===== config.mk =====
export PLATFORM = asap7
export DESIGN_NAME = mem_byte_arbiter
export DESIGN_NICKNAME = d
export VERILOG_FILES = /design/src/rtl/mem_byte_arbiter.sv
export SDC_FILE = /design/constraint.sdc
export NUM_CORES = 1
export LEC_CHECK = 0
export ABC_AREA = 1
export BUFFER_PORTS_ARGS = -buffer_cell BUFx2_ASAP7_75t_R
export CAP_MARGIN = 10
export CORE_ASPECT_RATIO = 0.75
export CORE_MARGIN = 0.5
export CORE_UTILIZATION = 57
export CORNER = BC
export DETAILED_ROUTE_END_ITERATION = 10
export PLACE_DENSITY = 0.86
export SKIP_LAST_GASP = 1
export SLEW_MARGIN = 20
export SYNTH_ARGS = -nofsm -noshare
export SYNTH_HDL_FRONTEND = slang
export SYNTH_SLANG_ARGS = --single-unit
export TNS_END_PERCENT = 30

===== constraint.sdc =====
# times in ps, capacitances in fF
create_clock -name clk -period 430 [get_ports clk]
set_clock_uncertainty 15 [all_clocks]
set_input_delay 21.5 -clock clk [delete_from_list [all_inputs] [get_ports clk]]
set_output_delay 21.5 -clock clk [all_outputs]
set_load 3 [all_outputs]

===== src/rtl/mem_byte_arbiter.sv =====
// Arbitrates a single-port byte-wide memory between the fetch (I) and load/store (D)
// ports; each grant becomes four byte beats assembled big-endian into a word.
//   state   | meaning
//   IDLE    | waiting for a request, round-robin grant on tie
//   XFER    | four byte beats at latched address + beat
//   DONE    | one-cycle done pulse, owner rdata valid
module mem_byte_arbiter #(
   parameter int ADDR_WIDTH = 12,
   parameter int DATA_WIDTH = 32
) (
   input  logic                  clk,
   input  logic                  rst,
   input  logic                  i_req,
   input  logic [ADDR_WIDTH-1:0] i_addr,
   output logic [DATA_WIDTH-1:0] i_rdata,
   output logic                  i_done,
   input  logic                  d_req,
   input  logic                  d_we,
   input  logic [ADDR_WIDTH-1:0] d_addr,
   input  logic [DATA_WIDTH-1:0] d_wdata,
   input  logic [3:0]            d_wmask,
   output logic [DATA_WIDTH-1:0] d_rdata,
   output logic                  d_done,
   output logic [ADDR_WIDTH-1:0] mem_addr,
   output logic                  mem_we,
   output logic [7:0]            mem_wdata,
   input  logic [7:0]            mem_rdata,
   output logic                  busy
);

   typedef enum logic [1:0] {
      ST_IDLE = 2'd0,
      ST_XFER = 2'd1,
      ST_DONE = 2'd2
   } state_t;

   localparam int SHW = DATA_WIDTH - 8;

   state_t                state_q, state_d;
   logic [1:0]            beat_q, beat_d;
   logic                  last_d_q, last_d_d;
   logic                  own_d_q, own_d_d;
   logic [ADDR_WIDTH-1:0] addr_q, addr_d;
   logic                  we_q, we_d;
   logic [DATA_WIDTH-1:0] wdata_q, wdata_d;
   logic [3:0]            wmask_q, wmask_d;
   logic [SHW-1:0]        shadow_q, shadow_d;
   logic [DATA_WIDTH-1:0] i_rdata_q, i_rdata_d;
   logic [DATA_WIDTH-1:0] d_rdata_q, d_rdata_d;
   logic                  i_done_q, i_done_d;
   logic                  d_done_q, d_done_d;
   logic [ADDR_WIDTH-1:0] mem_addr_q, mem_addr_d;
   logic                  mem_we_q, mem_we_d;
   logic [7:0]            mem_wdata_q, mem_wdata_d;
   logic                  busy_q, busy_d;
   logic                  grant_dport;
   logic [1:0]            beat_nx;

   function automatic logic [7:0] word_byte(input logic [DATA_WIDTH-1:0] w, input logic [1:0] k);
      case (k)
         2'd0:    word_byte = w[DATA_WIDTH-1  -: 8];
         2'd1:    word_byte = w[DATA_WIDTH-9  -: 8];
         2'd2:    word_byte = w[DATA_WIDTH-17 -: 8];
         default: word_byte = w[DATA_WIDTH-25 -: 8];
      endcase
   endfunction

   // memory-side outputs are registered one beat ahead so they are glitch-free
   // for the whole beat; mem_rdata is then captured at the edge ending the beat
   always_comb begin
      state_d     = state_q;
      beat_d      = beat_q;
      last_d_d    = last_d_q;
      own_d_d     = own_d_q;
      addr_d      = addr_q;
      we_d        = we_q;
      wdata_d     = wdata_q;
      wmask_d     = wmask_q;
      shadow_d    = shadow_q;
      i_rdata_d   = i_rdata_q;
      d_rdata_d   = d_rdata_q;
      i_done_d    = 1'b0;
      d_done_d    = 1'b0;
      mem_addr_d  = '0;
      mem_we_d    = 1'b0;
      mem_wdata_d = '0;
      busy_d      = 1'b0;
      grant_dport = 1'b0;
      beat_nx     = beat_q + 2'd1;

      case (state_q)
         ST_IDLE: begin
            if (i_req || d_req) begin
               grant_dport = d_req && (!i_req || !last_d_q);
               own_d_d     = grant_dport;
               last_d_d    = grant_dport;
               addr_d      = grant_dport ? d_addr : i_addr;
               we_d        = grant_dport && d_we;
               wdata_d     = d_wdata;
               wmask_d     = d_wmask;
               beat_d      = 2'd0;
               state_d     = ST_XFER;
               busy_d      = 1'b1;
               mem_addr_d  = addr_d;
               mem_we_d    = we_d && d_wmask[3];
               mem_wdata_d = we_d ? word_byte(d_wdata, 2'd0) : 8'h00;
            end
         end
         ST_XFER: begin
            busy_d = 1'b1;
            if (!we_q) shadow_d = {shadow_q[SHW-9:0], mem_rdata};
            if (beat_q == 2'd3) begin
               state_d = ST_DONE;
               if (own_d_q) begin
                  d_done_d = 1'b1;
                  if (!we_q) d_rdata_d = {shadow_q, mem_rdata};
               end else begin
                  i_done_d  = 1'b1;
                  i_rdata_d = {shadow_q, mem_rdata};
               end
            end else begin
               beat_d      = beat_nx;
               mem_addr_d  = addr_q + ADDR_WIDTH'(beat_nx);
               mem_we_d    = we_q && wmask_q[2'd3 - beat_nx];
               mem_wdata_d = we_q ? word_byte(wdata_q, beat_nx) : 8'h00;
            end
         end
         ST_DONE: state_d = ST_IDLE;
         default: state_d = ST_IDLE;
      endcase
   end

   always_ff @(posedge clk or posedge rst) begin
      if (rst) begin
         state_q     <= ST_IDLE;
         beat_q      <= 2'd0;
         last_d_q    <= 1'b0;
         own_d_q     <= 1'b0;
         addr_q      <= '0;
         we_q        <= 1'b0;
         wdata_q     <= '0;
         wmask_q     <= 4'd0;
         shadow_q    <= '0;
         i_rdata_q   <= '0;
         d_rdata_q   <= '0;
         i_done_q    <= 1'b0;
         d_done_q    <= 1'b0;
         mem_addr_q  <= '0;
         mem_we_q    <= 1'b0;
         mem_wdata_q <= 8'h00;
         busy_q      <= 1'b0;
      end else begin
         state_q     <= state_d;
         beat_q      <= beat_d;
         last_d_q    <= last_d_d;
         own_d_q     <= own_d_d;
         addr_q      <= addr_d;
         we_q        <= we_d;
         wdata_q     <= wdata_d;
         wmask_q     <= wmask_d;
         shadow_q    <= shadow_d;
         i_rdata_q   <= i_rdata_d;
         d_rdata_q   <= d_rdata_d;
         i_done_q    <= i_done_d;
         d_done_q    <= d_done_d;
         mem_addr_q  <= mem_addr_d;
         mem_we_q    <= mem_we_d;
         mem_wdata_q <= mem_wdata_d;
         busy_q      <= busy_d;
      end
   end

   assign i_rdata   = i_rdata_q;
   assign i_done    = i_done_q;
   assign d_rdata   = d_rdata_q;
   assign d_done    = d_done_q;
   assign mem_addr  = mem_addr_q;
   assign mem_we    = mem_we_q;
   assign mem_wdata = mem_wdata_q;
   assign busy      = busy_q;

endmodule


===== asap7_excerpts/config.mk =====
# Some lines of asap7/config.mk
# The design's config.mk overrides what is set with ?=.
export DONT_USE_CELLS          = *x1p*_ASAP7* *xp*_ASAP7*
export DONT_USE_CELLS          += SDF* ICG*
export IO_PLACER_H             ?= M4
export IO_PLACER_V             ?= M5
export MIN_ROUTING_LAYER       ?= M2
export MIN_CLK_ROUTING_LAYER   ?= M4
export MAX_ROUTING_LAYER       ?= M7

===== asap7_excerpts/tech.lef =====
# Some lines of asap7/lef/asap7_tech_1x_201209.lef
LAYER M2
  TYPE ROUTING ;
  DIRECTION HORIZONTAL ;
  WIDTH 0.018 ;
  PITCH 0.045 0.036 ;
END M2
LAYER M3
  TYPE ROUTING ;
  DIRECTION VERTICAL ;
  PITCH 0.036 ;
  WIDTH 0.018 ;
END M3
LAYER M4
  TYPE ROUTING ;
  DIRECTION HORIZONTAL ;
  PITCH 0.048 ;
  WIDTH 0.024 ;
END M4
LAYER M5
  TYPE ROUTING ;
  DIRECTION VERTICAL ;
  PITCH 0.048 ;
  WIDTH 0.024 ;
END M5
LAYER M6
  TYPE ROUTING ;
  DIRECTION HORIZONTAL ;
  PITCH 0.064 ;
  WIDTH 0.032 ;
END M6
LAYER M7
  TYPE ROUTING ;
  DIRECTION VERTICAL ;
  PITCH 0.064 ;
  WIDTH 0.032 ;
  TYPE ROUTING ;
  DIRECTION VERTICAL ;
END M7
# Some lines of asap7/lef/asap7sc7p5t_28_R_1x_220121a.lef
SITE asap7sc7p5t
  CLASS CORE ;
  SIZE 0.054 BY 0.270 ;
END asap7sc7p5t

===== asap7_excerpts/setRC.tcl =====
# Some lines of asap7/setRC.tcl
# kohm/um and fF/um, for estimates until the routed wires are extracted.
set_layer_rc -layer M2 -resistance 4.62311E-02 -capacitance 1.84542E-01
set_layer_rc -layer M3 -resistance 3.63251E-02 -capacitance 1.53955E-01
set_layer_rc -layer M4 -resistance 2.03083E-02 -capacitance 1.89434E-01
set_layer_rc -layer M5 -resistance 1.93005E-02 -capacitance 1.71593E-01
set_layer_rc -layer M6 -resistance 1.18619E-02 -capacitance 1.76146E-01
set_layer_rc -layer M7 -resistance 1.25311E-02 -capacitance 1.47030E-01
set_wire_rc -signal -resistance 3.23151E-02 -capacitance 1.73323E-01
set_wire_rc -clock -resistance 5.13971E-02 -capacitance 1.44549E-01

===== asap7_excerpts/cells.lib =====
/* Parts of the Liberty data used for synthesis and timing (excerpt, values as in the source). It
   holds, for a selection of cell families, the type with the most instances after synthesis (run
   1). Some cells of the worst setup path after layout (run 1) are included. Delay tables are given
   for some arcs of that path. All files have the units and conditions of the first. Other cells,
   attributes and tables are omitted. */
/* asap7/lib/NLDM/asap7sc7p5t_AO_RVT_FF_nldm_211120.lib.gz */
library (asap7sc7p5t_AO_RVT_FF_nldm_211120) {
  delay_model : table_lookup;
  capacitive_load_unit (1,ff);
  leakage_power_unit : "1pW";
  time_unit : "1ps";
  voltage_unit : "1V";
  input_threshold_pct_fall : 50;
  input_threshold_pct_rise : 50;
  nom_temperature : 0;
  nom_voltage : 0.77;
  output_threshold_pct_fall : 50;
  output_threshold_pct_rise : 50;
  slew_lower_threshold_pct_fall : 10;
  slew_lower_threshold_pct_rise : 10;
  slew_upper_threshold_pct_fall : 90;
  slew_upper_threshold_pct_rise : 90;
  operating_conditions (PVT_0P77V_0C) {
    process : 1;
    temperature : 0;
    voltage : 0.77;
  }
  cell (AO21x1_ASAP7_75t_R) {
    area : 0.08748;
    leakage_power () {
      value : 82.0151;
    }
    pin (Y) {
      direction : output;
      function : "(A1 * A2) + (B)";
      max_capacitance : 46.08;
    }
    pin (A1) {
      direction : input;
      capacitance : 0.620008;
    }
    pin (A2) {
      direction : input;
      capacitance : 0.634173;
    }
    pin (B) {
      direction : input;
      capacitance : 0.634463;
    }
  }
}
/* asap7/lib/NLDM/asap7sc7p5t_INVBUF_RVT_FF_nldm_220122.lib.gz */
library (asap7sc7p5t_INVBUF_RVT_FF_nldm_211120) {
  cell (INVx1_ASAP7_75t_R) {
    area : 0.04374;
    leakage_power () {
      value : 32.6162;
    }
    pin (Y) {
      direction : output;
      function : "!A";
      max_capacitance : 46.08;
    }
    pin (A) {
      direction : input;
      capacitance : 0.683716;
    }
  }
}
/* asap7/lib/NLDM/asap7sc7p5t_OA_RVT_FF_nldm_211120.lib.gz */
library (asap7sc7p5t_OA_RVT_FF_nldm_211120) {
  cell (OA21x2_ASAP7_75t_R) {
    area : 0.10206;
    leakage_power () {
      value : 118.393;
    }
    pin (Y) {
      direction : output;
      function : "(A1 * B) + (A2 * B)";
      max_capacitance : 92.16;
    }
    pin (A1) {
      direction : input;
      capacitance : 0.618357;
    }
    pin (A2) {
      direction : input;
      capacitance : 0.64849;
    }
    pin (B) {
      direction : input;
      capacitance : 0.636321;
    }
  }
}
/* asap7/lib/NLDM/asap7sc7p5t_SIMPLE_RVT_FF_nldm_211120.lib.gz */
library (asap7sc7p5t_SIMPLE_RVT_FF_nldm_250407) {
  lu_table_template (delay_template_7x7) {
    variable_1 : input_net_transition;
    variable_2 : total_output_net_capacitance;
  }
  cell (AND2x4_ASAP7_75t_R) {
    area : 0.1458;
    pin (Y) {
      direction : output;
      function : "(A * B)";
      max_capacitance : 184.32;
      timing () {
        related_pin : "A";
        timing_sense : positive_unate;
        timing_type : combinational;
        cell_fall (delay_template_7x7) {
          index_1 ("5, 10, 20, 40, 80, 160, 320");
          index_2 ("2.88, 5.76, 11.52, 23.04, 46.08, 92.16, 184.32");
          values ( \
            "14.2719, 16.503, 20.3198, 27.2873, 40.8339, 67.7244, 121.445", \
            "15.9704, 18.202, 22.021, 29.0008, 42.5508, 69.4393, 123.17", \
            "19.2737, 21.5035, 25.3264, 32.3034, 45.8536, 72.7428, 126.48", \
            "24.3851, 26.717, 30.6194, 37.6596, 51.2071, 78.1241, 131.834", \
            "31.6507, 34.1595, 38.2088, 45.3328, 58.9173, 85.8292, 139.525", \
            "42.1479, 44.9063, 49.266, 56.5501, 70.1588, 97.037, 150.771", \
            "57.9601, 61.1127, 65.9182, 73.6044, 87.3246, 114.126, 167.777" \
          );
        }
      }
    }
    pin (A) {
      direction : input;
      capacitance : 1.12829;
    }
    pin (B) {
      direction : input;
      capacitance : 1.0873;
    }
  }
  cell (NOR2x1_ASAP7_75t_R) {
    area : 0.08748;
    cell_leakage_power : 45.8729;
    leakage_power () {
      value : 45.8729;
    }
    pin (Y) {
      direction : output;
      function : "(!A * !B)";
      max_capacitance : 46.08;
    }
    pin (A) {
      direction : input;
      capacitance : 1.08944;
    }
    pin (B) {
      direction : input;
      capacitance : 1.10419;
    }
  }
  cell (NOR2x2_ASAP7_75t_R) {
    area : 0.1458;
    pin (Y) {
      direction : output;
      function : "(!A * !B)";
      max_capacitance : 92.16;
      timing () {
        related_pin : "B";
        timing_sense : negative_unate;
        timing_type : combinational;
        cell_fall (delay_template_7x7) {
          index_1 ("5, 10, 20, 40, 80, 160, 320");
          index_2 ("1.44, 2.88, 5.76, 11.52, 23.04, 46.08, 92.16");
          values ( \
            "5.86813, 7.70801, 11.1926, 17.9782, 31.4243, 58.2218, 111.784", \
            "7.20706, 9.18673, 12.7118, 19.545, 33.0224, 59.8424, 113.377", \
            "8.93499, 11.553, 15.7468, 22.679, 36.2024, 63.0602, 116.682", \
            "11.2469, 14.6501, 20.1329, 28.7236, 42.6161, 69.531, 123.135", \
            "14.3224, 18.793, 26.023, 37.358, 54.6758, 82.4575, 136.105", \
            "18.4472, 24.3319, 33.7411, 48.7668, 71.5415, 106.529, 162.142", \
            "23.7494, 31.6237, 44.0818, 63.6772, 93.9787, 140.067, 210.148" \
          );
        }
      }
    }
    pin (A) {
      direction : input;
      capacitance : 2.10831;
    }
    pin (B) {
      direction : input;
      capacitance : 2.22658;
    }
  }
}
/* asap7/lib/NLDM/asap7sc7p5t_SEQ_RVT_FF_nldm_220123.lib */
library (asap7sc7p5t_SEQ_RVT_FF_nldm_220123) {
  lu_table_template (delay_template_7x7) {
    variable_1 : input_net_transition;
    variable_2 : total_output_net_capacitance;
  }
  cell (DFFASRHQNx1_ASAP7_75t_R) {
    area : 0.37908;
    leakage_power () {
      value : 190.671;
    }
    pin (QN) {
      direction : output;
      function : "IQN";
      max_capacitance : 46.08;
      timing () {
        related_pin : "CLK";
        timing_sense : non_unate;
        timing_type : rising_edge;
        cell_rise (delay_template_7x7) {
          index_1 ("5, 10, 20, 40, 80, 160, 320");
          index_2 ("0.72, 1.44, 2.88, 5.76, 11.52, 23.04, 46.08");
          values ( \
            "36.9439, 40.4758, 46.3054, 55.9834, 72.4464, 103.23, 163.707", \
            "38.459, 42.001, 47.8334, 57.5094, 74.0094, 104.727, 165.441", \
            "41.1668, 44.7092, 50.5411, 60.2201, 76.7139, 107.432, 168.159", \
            "45.1073, 48.6359, 54.4694, 64.1477, 80.6348, 111.372, 172.001", \
            "50.24, 53.786, 59.6159, 69.2883, 85.7843, 116.456, 177.253", \
            "56.9003, 60.432, 66.263, 75.9417, 92.3965, 123.158, 183.723", \
            "64.9872, 68.507, 74.3301, 83.9773, 100.474, 131.281, 191.669" \
          );
        }
      }
    }
    pin (CLK) {
      direction : input;
      capacitance : 0.503152;
    }
    pin (D) {
      direction : input;
      capacitance : 0.623429;
    }
    pin (RESETN) {
      direction : input;
      capacitance : 0.802909;
    }
    pin (SETN) {
      direction : input;
      capacitance : 1.16446;
    }
    ff (IQN,IQNN) {
      clear : "!SETN";
      clocked_on : "CLK";
      next_state : "!D";
      preset : "!RESETN";
    }
  }
}

==> Word-level counts from Yosys, hierarchy flattened <==
Cells that the tools add are included.
{ "op_classes": {"addsub": 3, "n_mul": 0, "div": 0, "order_cmp": 1, "eq_ne": 7, "shifts": 0, "mux": 29, "bitwise": 2, "n_reduce_logical": 17} }
{ "ops": {"columns": ["operator", "n"], "rows": [
  ["$mux W12", 3],
  ["$mux W8", 4],
  ["$pmux W12 S2", 1],
  ["$pmux W8 S3", 1],
  ["$pmux W8 S2", 1],
  ["$add A12 B2 Y12", 1],
  ["$mux W1", 10],
  ["$mux W2", 4],
  ["$pmux W2 S2", 2],
  ["$ne A2 B2 Y1 const B", 3],
  ["$reduce_and A2 Y1", 3],
  ["$reduce_and A3 Y1", 2],
  ["$eq A2 B1 Y1 const B", 2],
  ["$eq A2 B2 Y1 const B", 2],
  ["$logic_and A1 B1 Y1", 4],
  ["$logic_not A2 Y1", 2],
  ["$pmux W1 S2", 2],
  ["$reduce_and A4 Y1", 1],
  ["$lt A2 B3 Y1 const B", 1],
  ["$add A2 B1 Y2 const B", 1],
  ["$bmux W1 S2", 1],
  ["$logic_not A1 Y1", 2],
  ["$logic_or A1 B1 Y1", 2],
  ["$not A1 Y1", 2],
  ["2 further kinds", 2]
]} }
{ "word_totals": {"reg_bits": 166, "latchBits": 0, "ramBits": 0, "mem_bits_ro": 0, "input_bits": 73, "wordCells": 75, "n_memories": 0} }

==> Logic depth before layout (Yosys ltp) <==
Gate-level depths: netlist (run 1).
{ "logic_depth": {"word_depth": 7, "mapped_depth": 8, "mapped_depth_nobuf": 8} }

==> Worst setup path after synthesis (run 1) <==
No wires, ideal clock.
{ "synth_path": {"kind": "reg2reg", "start": "register beat_q[0]", "end": "register mem_addr_q[7], in the netlist mem_addr[7]", "setup_ps": 14.6, "arrival_ps": 188.3, "required_ps": 400.4, "slack_ps": 212.1, "stages_incl_launch_ff": 8, "path_cell_list": "DFFASRHQNx1 > INVx1 > NOR2x1 > MAJx2 > NAND2x2 > NOR2x2 > XOR2x2 > AO21x2"} }
{ "synth_via": {"elab_chain_len": 4} }
{ "synth_lines": {"columns": ["element", "line_no", "text"], "rows": [
  ["start: declaration", "40", "logic [1:0] beat_q, beat_d;"],
  ["start signal: assignment", "154", "beat_q <= beat_d;"],
  ["$add A2 B1 Y2", "89", "beat_nx = beat_q + 2'd1;"],
  ["$add A12 B2 Y12", "123", "mem_addr_d = addr_q + ADDR_WIDTH'(beat_nx);"],
  ["$mux W12 *", "112", "if (beat_q == 2'd3) begin"],
  ["$pmux W12 S2 *", "91", "case (state_q)"],
  ["net mem_addr_d[7]", "52", "logic [ADDR_WIDTH-1:0] mem_addr_q, mem_addr_d;"],
  ["end signal: assignment", "166", "mem_addr_q <= mem_addr_d;"],
  ["end: declaration", "52", null]
]} }
The timed path passes the listed nets; every way through them passes the cells marked *.
A chain may end at the register's enable or synchronous reset.

==> Final worst setup path (run 1) <==
{ "layout_path": {"start": "register beat_q[0]", "end": "register d_rdata_q[3], in the netlist d_rdata[3]"} }
{ "layout_via": {"elab_chain_len": 2} }
{ "layout_lines": {"columns": ["element", "line_no", "text"], "rows": [
  ["$eq A2 B2 Y1", "112", null],
  ["$reduce_and A4 Y1 (no source line)", null, null],
  ["end signal: assignment", "163", "d_rdata_q <= d_rdata_d;"],
  ["end: declaration", "49", "logic [DATA_WIDTH-1:0] d_rdata_q, d_rdata_d;"]
]} }
Every way passes these cells.

==> Cells and area after synthesis (run 1), for the excerpt's cell types <==
{ "synth_cells_by_type": {"columns": ["cell", "n", "total_area_um2"], "rows": [
  ["DFFASRHQNx1", 166, 62.927],
  ["INVx1", 159, 6.955],
  ["AO21x1", 131, 11.460],
  ["NOR2x1", 104, 9.098],
  ["OA21x2", 31, 3.164],
  ["AND2x4", 2, 0.292],
  ["NOR2x2", 2, 0.292],
  ["other types (25)", 171, 17.744],
  ["all cells", 766, 111.931]
]} }

==> Cell delays on the worst setup path of the routed design (run 1) <==
With extracted wires. A load is pins plus wire; the timer also models wire resistance, so a delay can differ from the table's value at that load.
{ "layout_launch": {"kind": "reg2reg", "launch_clock_arrival_ps": 62.3} }
{ "layout_arcs": {"columns": ["cell", "pins", "edge_in_out", "wire_delay_in_ps", "in_slew_ps", "load_cap_fF", "arc_delay_ps"], "rows": [
  ["DFFASRHQNx1", "CLK -> QN", "rise -> rise", 0.0, 13.3, 15.39, 83.0],
  ["NOR2x2", "B -> Y", "rise -> fall", 4.6, 105.3, 10.41, 37.9],
  ["AND3x4", "C -> Y", "fall -> fall", 1.3, 52.4, 2.03, 33.7],
  ["AND2x4", "A -> Y", "fall -> fall", 0.2, 8.8, 66.07, 39.8],
  ["NOR2x1", "B -> Y", "fall -> rise", 25.7, 122.8, 1.02, 19.1],
  ["AO21x2", "B -> Y", "rise -> rise", 0.1, 26.6, 0.75, 16.1]
]} }
{ "layout_path_end": {"arrival_ps": 323.9, "required_ps": 463.3, "slack_ps": 139.4} }

==> results of run 1 <==
flip-flops by register name, indices dropped and copies added (netlist names), 2 cells and up:
signal     cells
wdata_q       32
mem_addr      12
wmask_q        4
d_rdata       32
state_q        2
addr_q        12
beat_q         2
shadow_q      24
mem_wdata      8
i_rdata       32
power by group through the flow:
stage          registers [mW]  logic [mW]  clock network (mW)
2_1_floorplan            1.11        1.25                   0
3_3_place_gp             1.15        1.42                   0
3_5_place_dp             1.15        1.45                   0
4_1_cts                  1.14        1.63               0.520
5_1_grt                  1.16        1.75               0.543
6_report                 1.15        1.69               0.525
cell type report:
cell class | instances | area share (%)
tie | 166 | 4.70
clock inverter | 11 | 0.679
inverter | 163 | 4.68
clock buffer | 21 | 2.64
multi-input combinational | 400 | 24.6
timing repair buffer | 427 | 20.3
sequential | 166 | 40.7
tap | 88 | 1.66
per-layer routing:
layer / part of all wire [%] / vias to the layer above / wire [um]
M5: 4.0 / 0 / 115
M1: - / 3356 / -
M2: 29 / 4886 / 836
M6: 0 / 0 / 0
M7: 0 / - / 0
M3: 53 / 928 / 1510
M4: 14 / 159 / 393
cell usage after synthesis (2+ instances only):
cell type / count
AO22x1: 6
BUFx3: 9
XOR2x2: 5
INVx1: 159
AO21x2: 30
MAJx2: 2
NOR3x1: 2
BUFx2: 20
NAND2x1: 15
AO32x1: 4
OAI21x1: 6
AOI21x1: 7
OR2x2: 3
NOR2x1: 104
AO21x1: 131
DFFASRHQNx1: 166
AND2x2: 28
NOR2x2: 2
AND2x4: 2
OA21x2: 31
INVx2: 3
AO221x1: 5
BUFx12f: 4
AND3x1: 13
BUFx4f: 2
worst max-delay path, stage by stage, from the launching register on:
cell and delay (ps):
DFFASRHQNx1 83, NOR2x2 38, AND3x4 34, AND2x4 40
NOR2x1 19, AO21x2 16
worst min path at each step:
| stage | start | end | slack [ps] | cells past startpoint |
|---|---|---|---|---|
| floorplan | d_wdata[27] | mem_wdata[3] | 8 | 1 |
| global placement | d_wmask[0] | wmask_q[0] | 21 | 2 |
| detailed placement | d_wmask[0] | wmask_q[0] | 21 | 2 |
| CTS | d_wmask[0] | wmask_q[0] | -10 | 5 |
| finish | rst | i_rdata[28] | 0.8 | 4 |
| global route | d_wdata[23] | wdata_q[23] | 0.4 | 6 |
logic make-up after synthesis:
logic type               Yosys count
other                              1
flip-flops                       166
AO/OA/AOI/OAI                    220
adder cells (fa/ha/maj)            2
XOR/XNOR                           6
AND/OR/NAND/NOR                  172
buffers and inverters            199
per-stage QoR:
step / hold slack (ps) / cells / instance area, sq um
2_1_floorplan: 8.14 / 931 / 119
3_3_place_gp: 21.2 / 1150 / 130
3_5_place_dp: 21.3 / 1150 / 130
4_1_cts: -10.5 / 1419 / 153
5_1_grt: 0.390 / 1442 / 155
6_report: 0.757 / 1442 / 155
==> flow_summary.yaml, run 1 <==
clock_tree:
  cts_buffer_depth: 2
  clk_latency_ps: 64
  cts_buffers: 17
  cts_max_level: 4
  cts_tree: "done"
  cts.sinks: 166
  cts_hold_buf: 237
  clk_pin_slew_ps: 13
  post-cts-setup-buffers: 0
  cts_resized: 0
  root_buffer: "BUFx4"
worst_setup_path:
  rr_startpoint: "beat_q[0]"
  crit_type: "register to register"
  start_kind: "register"
  reg2reg_depth: 5
  setup.worst_path.end_class: "register"
  r2r-end: "d_rdata[3]"
  rrSetupSlack_ps: 139
  worstSetupEndpoint: "d_rdata[3]"
  critPathMaxFanout: 64
  arrival_ps: 324
  cp.required_ps: 463
  critPathLaunch: "beat_q[0]"
timing:
  fin_tns_setup_ps: 0
  rsz0062_at_grt: "no"
  layout_min_cycle_time_ps: 291
  tightest_slew_ps: 183
  slew_headroom_pct: 42.7
  max_clock_freq_mhz: 3440
  slew_viol_final: 0
  setup_viol: 0
  hold_violations: 0
  timing.final.ws_setup_ps: 139
  period_share_pct: 67.6
floorplan:
  die_area_sq_um: 226
  io_pins: 161
  die_width_um: 17.2
  num_rows: 44
  initial_core_util_pct: 58.5
  die_h_um: 13.1
  coreArea_sq_um: 191
global_route:
  grtUsagem3_pct: 31.4
  overflow: 0
  grt_pass1_vias: 8709
  groute.usage.overall_pct: 15.1
  grt_max_degree: 78
  use_m4_pct: 4.52
  grt_pass1_wl_um: 4360
  busiest_layer: "M2"
  gr-usage-m2_pct: 33.7
routing:
  drt_iter0_drc: 230
  drtPass1Iterations: 4
  num_vias: 9329
  via_per_inst: 6.47
  ant_nets: 0
  routed_wl_um: 2860
  drc_errors: 0
  post_drt_wl_per_cell_um: 1.98
cells_and_area:
  drive_gt1_share_pct: 42.2
  multiInputGateArea_sq_um: 38.1
  ff_latch_area_sq_um: 62.9
  nFillCells: 723
  most-common-layout-cells: "BUFx2 (421), DFFASRHQNx1 (166), TIEHIx1 (166)"
  final_util_pct: 80.8
  area_growth_pct: 38.1
  layout_commonest_cell: "BUFx2"
  nNetsFinal: 1414
  diodes: 0
power_and_ir_drop:
  power_frac_comb_pct: 50.2
  power_mw: 3.36
  switchingPower_mw: 1.31
  power_leakage_nw: 70.7
  seq_power_share_pct: 34.2
  p_sw_share_pct: 38.9
  p_per_area_nw_per_um2: 21800
  internal-power_mw: 2.06
  vdd_drop_max_uv: 10300
  p_clk_share_pct: 15.6
synthesis:
  async_reset_ff_share_pct: 100
  synth_seq_cells: 166
  synth_xor_area_share_pct: 0.860
  netlist.area_leader.share_pct: 56.2
  syn_area_sq_um: 112
  synth_top_area_cell: "DFFASRHQNx1"
  ys_seq_area_share_pct: 56.2
  yosys.area_share.simple_pct: 14.0
  synth_fa_ha_area_share_pct: 0.234
  synth_cells: 766
  ys_types: 32
  ys.flop_type: "DFFASRHQNx1"
  synth-warning-count: 1
  avgSynthCellArea_sq_um: 0.146
  synth_compound_area_share_pct: 18.9
  synth_area_leaders: "DFFASRHQNx1 (56%), AO21x1 (10%), NOR2x1 (8.1%), INVx1 (6.2%), OA21x2 (2.8%)"
  synth_comb_area_leader: "compound AO/OA/AOI/OAI gates"
place:
  place_congestion: 0.554
  place_ws_ps: 161
  portBuffers: 160
  dp.final_hpwl_um: 1480
min_path:
  hold_path_class: "primary input to async pin"
run:
  maxCapViolCount: 0
outcome:
  status: "finished, final reports clean"
(Power assumes the default switching activity.)
==> run 2: changes to the inputs <==
- CORE_UTILIZATION: 57 -> 51
- PLACE_DENSITY: 0.86 -> 0.82
- clock period: 430 -> 240 ps (I/O delays scaled with it)
==> flow_summary.yaml, run 2 (same netlist as run 1, synthesis figures left out) <==
place:
  place_ws_ps: 10.9
  place_inst: 1172
  place_congestion: 0.547
  portBuffers: 160
  dpl-instance-area_sq_um: 132
  dp.final_hpwl_um: 1550
floorplan:
  io_pins: 161
  die_area_sq_um: 250
  initial_core_util_pct: 51.7
  die_width_um: 18.1
  coreArea_sq_um: 217
  die_h_um: 13.8
  num_rows: 47
worst_setup_path:
  rr_startpoint: "state_q[1]"
  reg2reg_depth: 8
  setup.worst_path.end_class: "register"
  critPathLaunch: "state_q[1]"
  cp_cell_sequence: "NAND2x1 > AO21x1 > INVx2 > OA21x2 > OA21x2 > BUFx2 > AO21x1 > BUFx2"
  slowest_delay_ps: 51
  cp_slowest_cell: "DFFASRHQNx1"
  rrSetupSlack_ps: -4
  r2r-end: "addr_q[7]"
  crit_type: "register to register"
  worstSetupEndpoint: "addr_q[7]"
  arrival_ps: 277
  critPathMaxFanout: 26
  start_kind: "register"
  cp.required_ps: 273
outcome:
  violations: "setup timing"
  status: "finished, violations left"
cells_and_area:
  fin_cells: 1533
  area_growth_pct: 45.5
  nNetsFinal: 1499
  drive_gt1_share_pct: 45.6
  most-common-layout-cells: "BUFx2 (488), DFFASRHQNx1 (166), TIEHIx1 (166)"
  ff_latch_area_sq_um: 62.9
  design_area_sq_um: 163
  multiInputGateArea_sq_um: 38.1
  nFillCells: 879
  layout_commonest_cell: "BUFx2"
  diodes: 0
clock_tree:
  cts_max_level: 4
  root_buffer: "BUFx4"
  cts_buffers: 17
  cts_tree: "done"
  clk_pin_slew_ps: 14
  clk_latency_ps: 63
  cts_buffer_depth: 2
  cts.sinks: 166
routing:
  drt_iter0_drc: 223
  routed_wl_um: 2950
  drc_errors: 0
  post_drt_wl_per_cell_um: 1.92
  drtPass1Iterations: 4
  ant_nets: 0
  via_per_inst: 6.37
  num_vias: 9769
timing:
  hold_violations: 0
  max_clock_freq_mhz: 4100
  slew_headroom_pct: 65.3
  timing.final.ws_setup_ps: -4.12
  rsz0062_at_grt: "yes"
  slew_viol_final: 0
  layout_min_cycle_time_ps: 244
  period_share_pct: 102
  holdWs_ps: 1.07
  tightest_slew_ps: 111
  setup_viol: 16
global_route:
  overflow: 0
  grt_pass1_vias: 8447
  groute.usage.overall_pct: 13.0
  grt_pass1_wl_um: 4130
  grt_max_degree: 49
run:
  maxCapViolCount: 0
power_and_ir_drop:
  p_per_area_nw_per_um2: 37500
  power_leakage_nw: 75.7
  vdd_drop_max_uv: 12600
min_path:
  hold_path_class: "primary input to register"
run 2: changes by cell type in the layout (fill, tap and decap cells not counted), sizes merged:
cell / before / now
CKINVDC: 0 / 6
BUF: 448 / 532
INV: 174 / 169
run 2: cell type report:
class,instances,area share [%]
flip-flops and latches,166,38.6
repair buffers,512,23.5
multi-input cells,400,23.4
tie cells,166,4.46
inverters,163,4.44
clock buffers,20,2.36
well taps,94,1.68
clock inverters,12,1.54
run 2: layer usage:
layer  wire length, um  global-route usage [%]  part of all wire (%)
M2                 965                    31.1                    33
M3                1510                    26.2                    51
M4                 380                    3.30                    13
M5                  93                    3.31                   3.2
M6                   0                       0                     0
M7                   0                       0                     0
run 2: worst min path at each step:
| stage | to | startpoint | cells after the start |
|---|---|---|---|
| finish | own_d_q | d_req | 5 |
| global route | state_q[0] | d_req | 5 |
| CTS | we_q | d_we | 3 |
| detailed placement | wdata_q[1] | d_wdata[1] | 2 |
| global placement | wdata_q[2] | d_wdata[2] | 2 |
| floorplan | mem_wdata[3] | d_wdata[27] | 1 |
run 2: what timing repair did:
action / in CTS / in global routing
endpoints found under the setup margin: 0 / 8
endpoints found under the hold margin: 260 / 47
resized for setup: 0 / 0
setup buffers: 0 / 2
hold buffers: 245 / 82
run 2: metrics by stage:
stage / util [%] / setup TNS (ps) / power [mW]
floorplan: - / 0 / 4.22
global placement: 61.2 / 0 / 4.68
detailed placement: 61.2 / 0 / 4.72
CTS: 72.4 / 0 / 5.95
global route: 75.2 / -109 / 6.27
finish: 75.2 / -27.4 / 6.10
run 2: where the power goes:
group / switching, mW / internal, mW
clock network: 0.458 / 0.485
registers: 0.344 / 1.68
logic: 1.58 / 1.56
total: 2.38 / 3.72
run 2: critical path, delay by kind of cell, from the launching register on:
kind,cells,cell delay (ps)
AOI/OAI and AO/OA,4,77
buffers and inverters,3,62
DFF,1,51
and+or+nand+nor,1,10
==> run 3: changes to the inputs <==
- CORE_UTILIZATION: 51 -> 57
- PLACE_DENSITY: 0.82 -> 0.86
- clock period: 240 -> 292 ps (I/O delays scaled with it)
==> flow_summary.yaml, run 3 (same netlist as run 1, synthesis figures left out) <==
min_path:
  hold_path_class: "primary input to register"
  min_from: "mem_rdata[4]"
  hold_end: "d_rdata[4]"
  holdPathStages: 6
cells_and_area:
  most-common-layout-cells: "BUFx2 (474), DFFASRHQNx1 (166), TIEHIx1 (166)"
  layout_commonest_cell: "BUFx2"
  area_growth_pct: 42.7
  final_util_pct: 83.5
  drive_gt1_share_pct: 44.7
  fin_cells: 1503
  diodes: 0
  nNetsFinal: 1475
  nFillCells: 724
  design_area_sq_um: 160
routing:
  drtPass1Iterations: 4
  post_drt_wl_per_cell_um: 2.04
  routed_wl_um: 3070
  drc_errors: 0
  via_per_inst: 6.57
  ant_nets: 0
  drt_iter0_drc: 198
  num_vias: 9878
timing:
  slew_headroom_pct: 56.0
  max_clock_freq_mhz: 3710
  setup_viol: 0
  fin_tns_setup_ps: 0
  layout_min_cycle_time_ps: 270
  hold_violations: 0
  rsz0062_at_grt: "no"
  slew_viol_final: 0
  tightest_slew_ps: 141
  period_share_pct: 92.4
worst_setup_path:
  rrSetupSlack_ps: 22
  arrival_ps: 303
  critPathMaxFanout: 34
  crit_type: "register to register"
  r2r-end: "d_rdata[16]"
  cp.required_ps: 325
  setup.worst_path.end_class: "register"
  start_kind: "register"
  rr_startpoint: "beat_q[1]"
  reg2reg_depth: 6
power_and_ir_drop:
  p_per_area_nw_per_um2: 31600
  vdd_drop_max_uv: 15700
  power_mw: 5.04
  power_leakage_nw: 74.2
global_route:
  grt_max_degree: 46
  overflow: 0
  grt_pass1_wl_um: 4190
  groute.usage.overall_pct: 14.4
  grt_pass1_vias: 8671
clock_tree:
  cts.sinks: 166
  clk_pin_slew_ps: 13
  post-cts-setup-buffers: 0
  cts_buffer_depth: 2
  clk_latency_ps: 64
  cts_tree: "done"
  root_buffer: "BUFx4"
  cts_resized: 0
  cts_buffers: 17
  cts_max_level: 4
place:
  portBuffers: 160
  place_inst: 1157
  dpl-instance-area_sq_um: 131
  place_congestion: 0.546
  dp.final_hpwl_um: 1490
floorplan:
  die_area_sq_um: 226
  io_pins: 161
  coreArea_sq_um: 191
  die_width_um: 17.2
  initial_core_util_pct: 58.5
  num_rows: 44
  die_h_um: 13.1
outcome:
  status: "finished, final reports clean"
run:
  maxCapViolCount: 0
==> run 3: layer usage <==
layer | share of wire (%) | global-route usage (%) | up-vias | wire length, um
M1 | - | - | 3478 | -
M2 | 29 | 32.8 | 5152 | 888
M3 | 52 | 29.6 | 1066 | 1590
M4 | 14 | 4.33 | 174 | 420
M5 | 5.0 | 4.17 | 4 | 153
M6 | 0.13 | 0 | 4 | 4
M7 | 0.29 | 0 | - | 9
==> run 3: worst max path at each step <==
stage / startpoint / end / slack [ps]
floorplan: beat_q[0] / mem_addr[7] / 74
detailed placement: beat_q[1] / d_rdata[16] / 44
global route: beat_q[1] / d_rdata[31] / 24
CTS: beat_q[1] / d_rdata[16] / 40
finish: beat_q[1] / d_rdata[16] / 22
global placement: beat_q[1] / d_rdata[17] / 47
==> run 3: power breakdown <==
group	leakage (nW)	switching (mW)	internal (mW)	total, mW
registers	18.6	0.304	1.39	1.69
clock network	4.80	0.368	0.426	0.794
logic	50.8	1.30	1.26	2.56
==> run 3: cell type report <==
class / instances / area, sq um / area share (%)
Clock inverter: 11 / 1.27 / 0.794
Inverter: 163 / 7.23 / 4.53
Multi-Input combinational cell: 400 / 38.1 / 23.9
Sequential cell: 166 / 62.9 / 39.4
Timing Repair Buffer: 488 / 36.2 / 22.7
Clock buffer: 21 / 4.18 / 2.62
Tap cell: 88 / 2.57 / 1.61
Tie cell: 166 / 7.26 / 4.55
==> run 3: critical path: stages, from the launching register on <==
cell and delay (ps):
DFFASRHQNx1 69, NOR2x2 34, AND3x4 32, AND2x4 25
BUFx3 35, NOR2x1 9, AO21x2 13
==> run 3: through the flow <==
step / hold slack (ps) / setup WS [ps]
6_report: 1.47 / 22.1
5_1_grt: 0.225 / 23.7
4_1_cts: -24.7 / 40.1
3_5_place_dp: 14.4 / 43.9
3_3_place_gp: 14.2 / 47.2
2_1_floorplan: 1.24 / 74.1
==> run 3: what timing repair did <==
item,CTS,global route
setup endpoints to repair,0,0
endpoints found under the hold margin,139,39
hold buffers,239,75
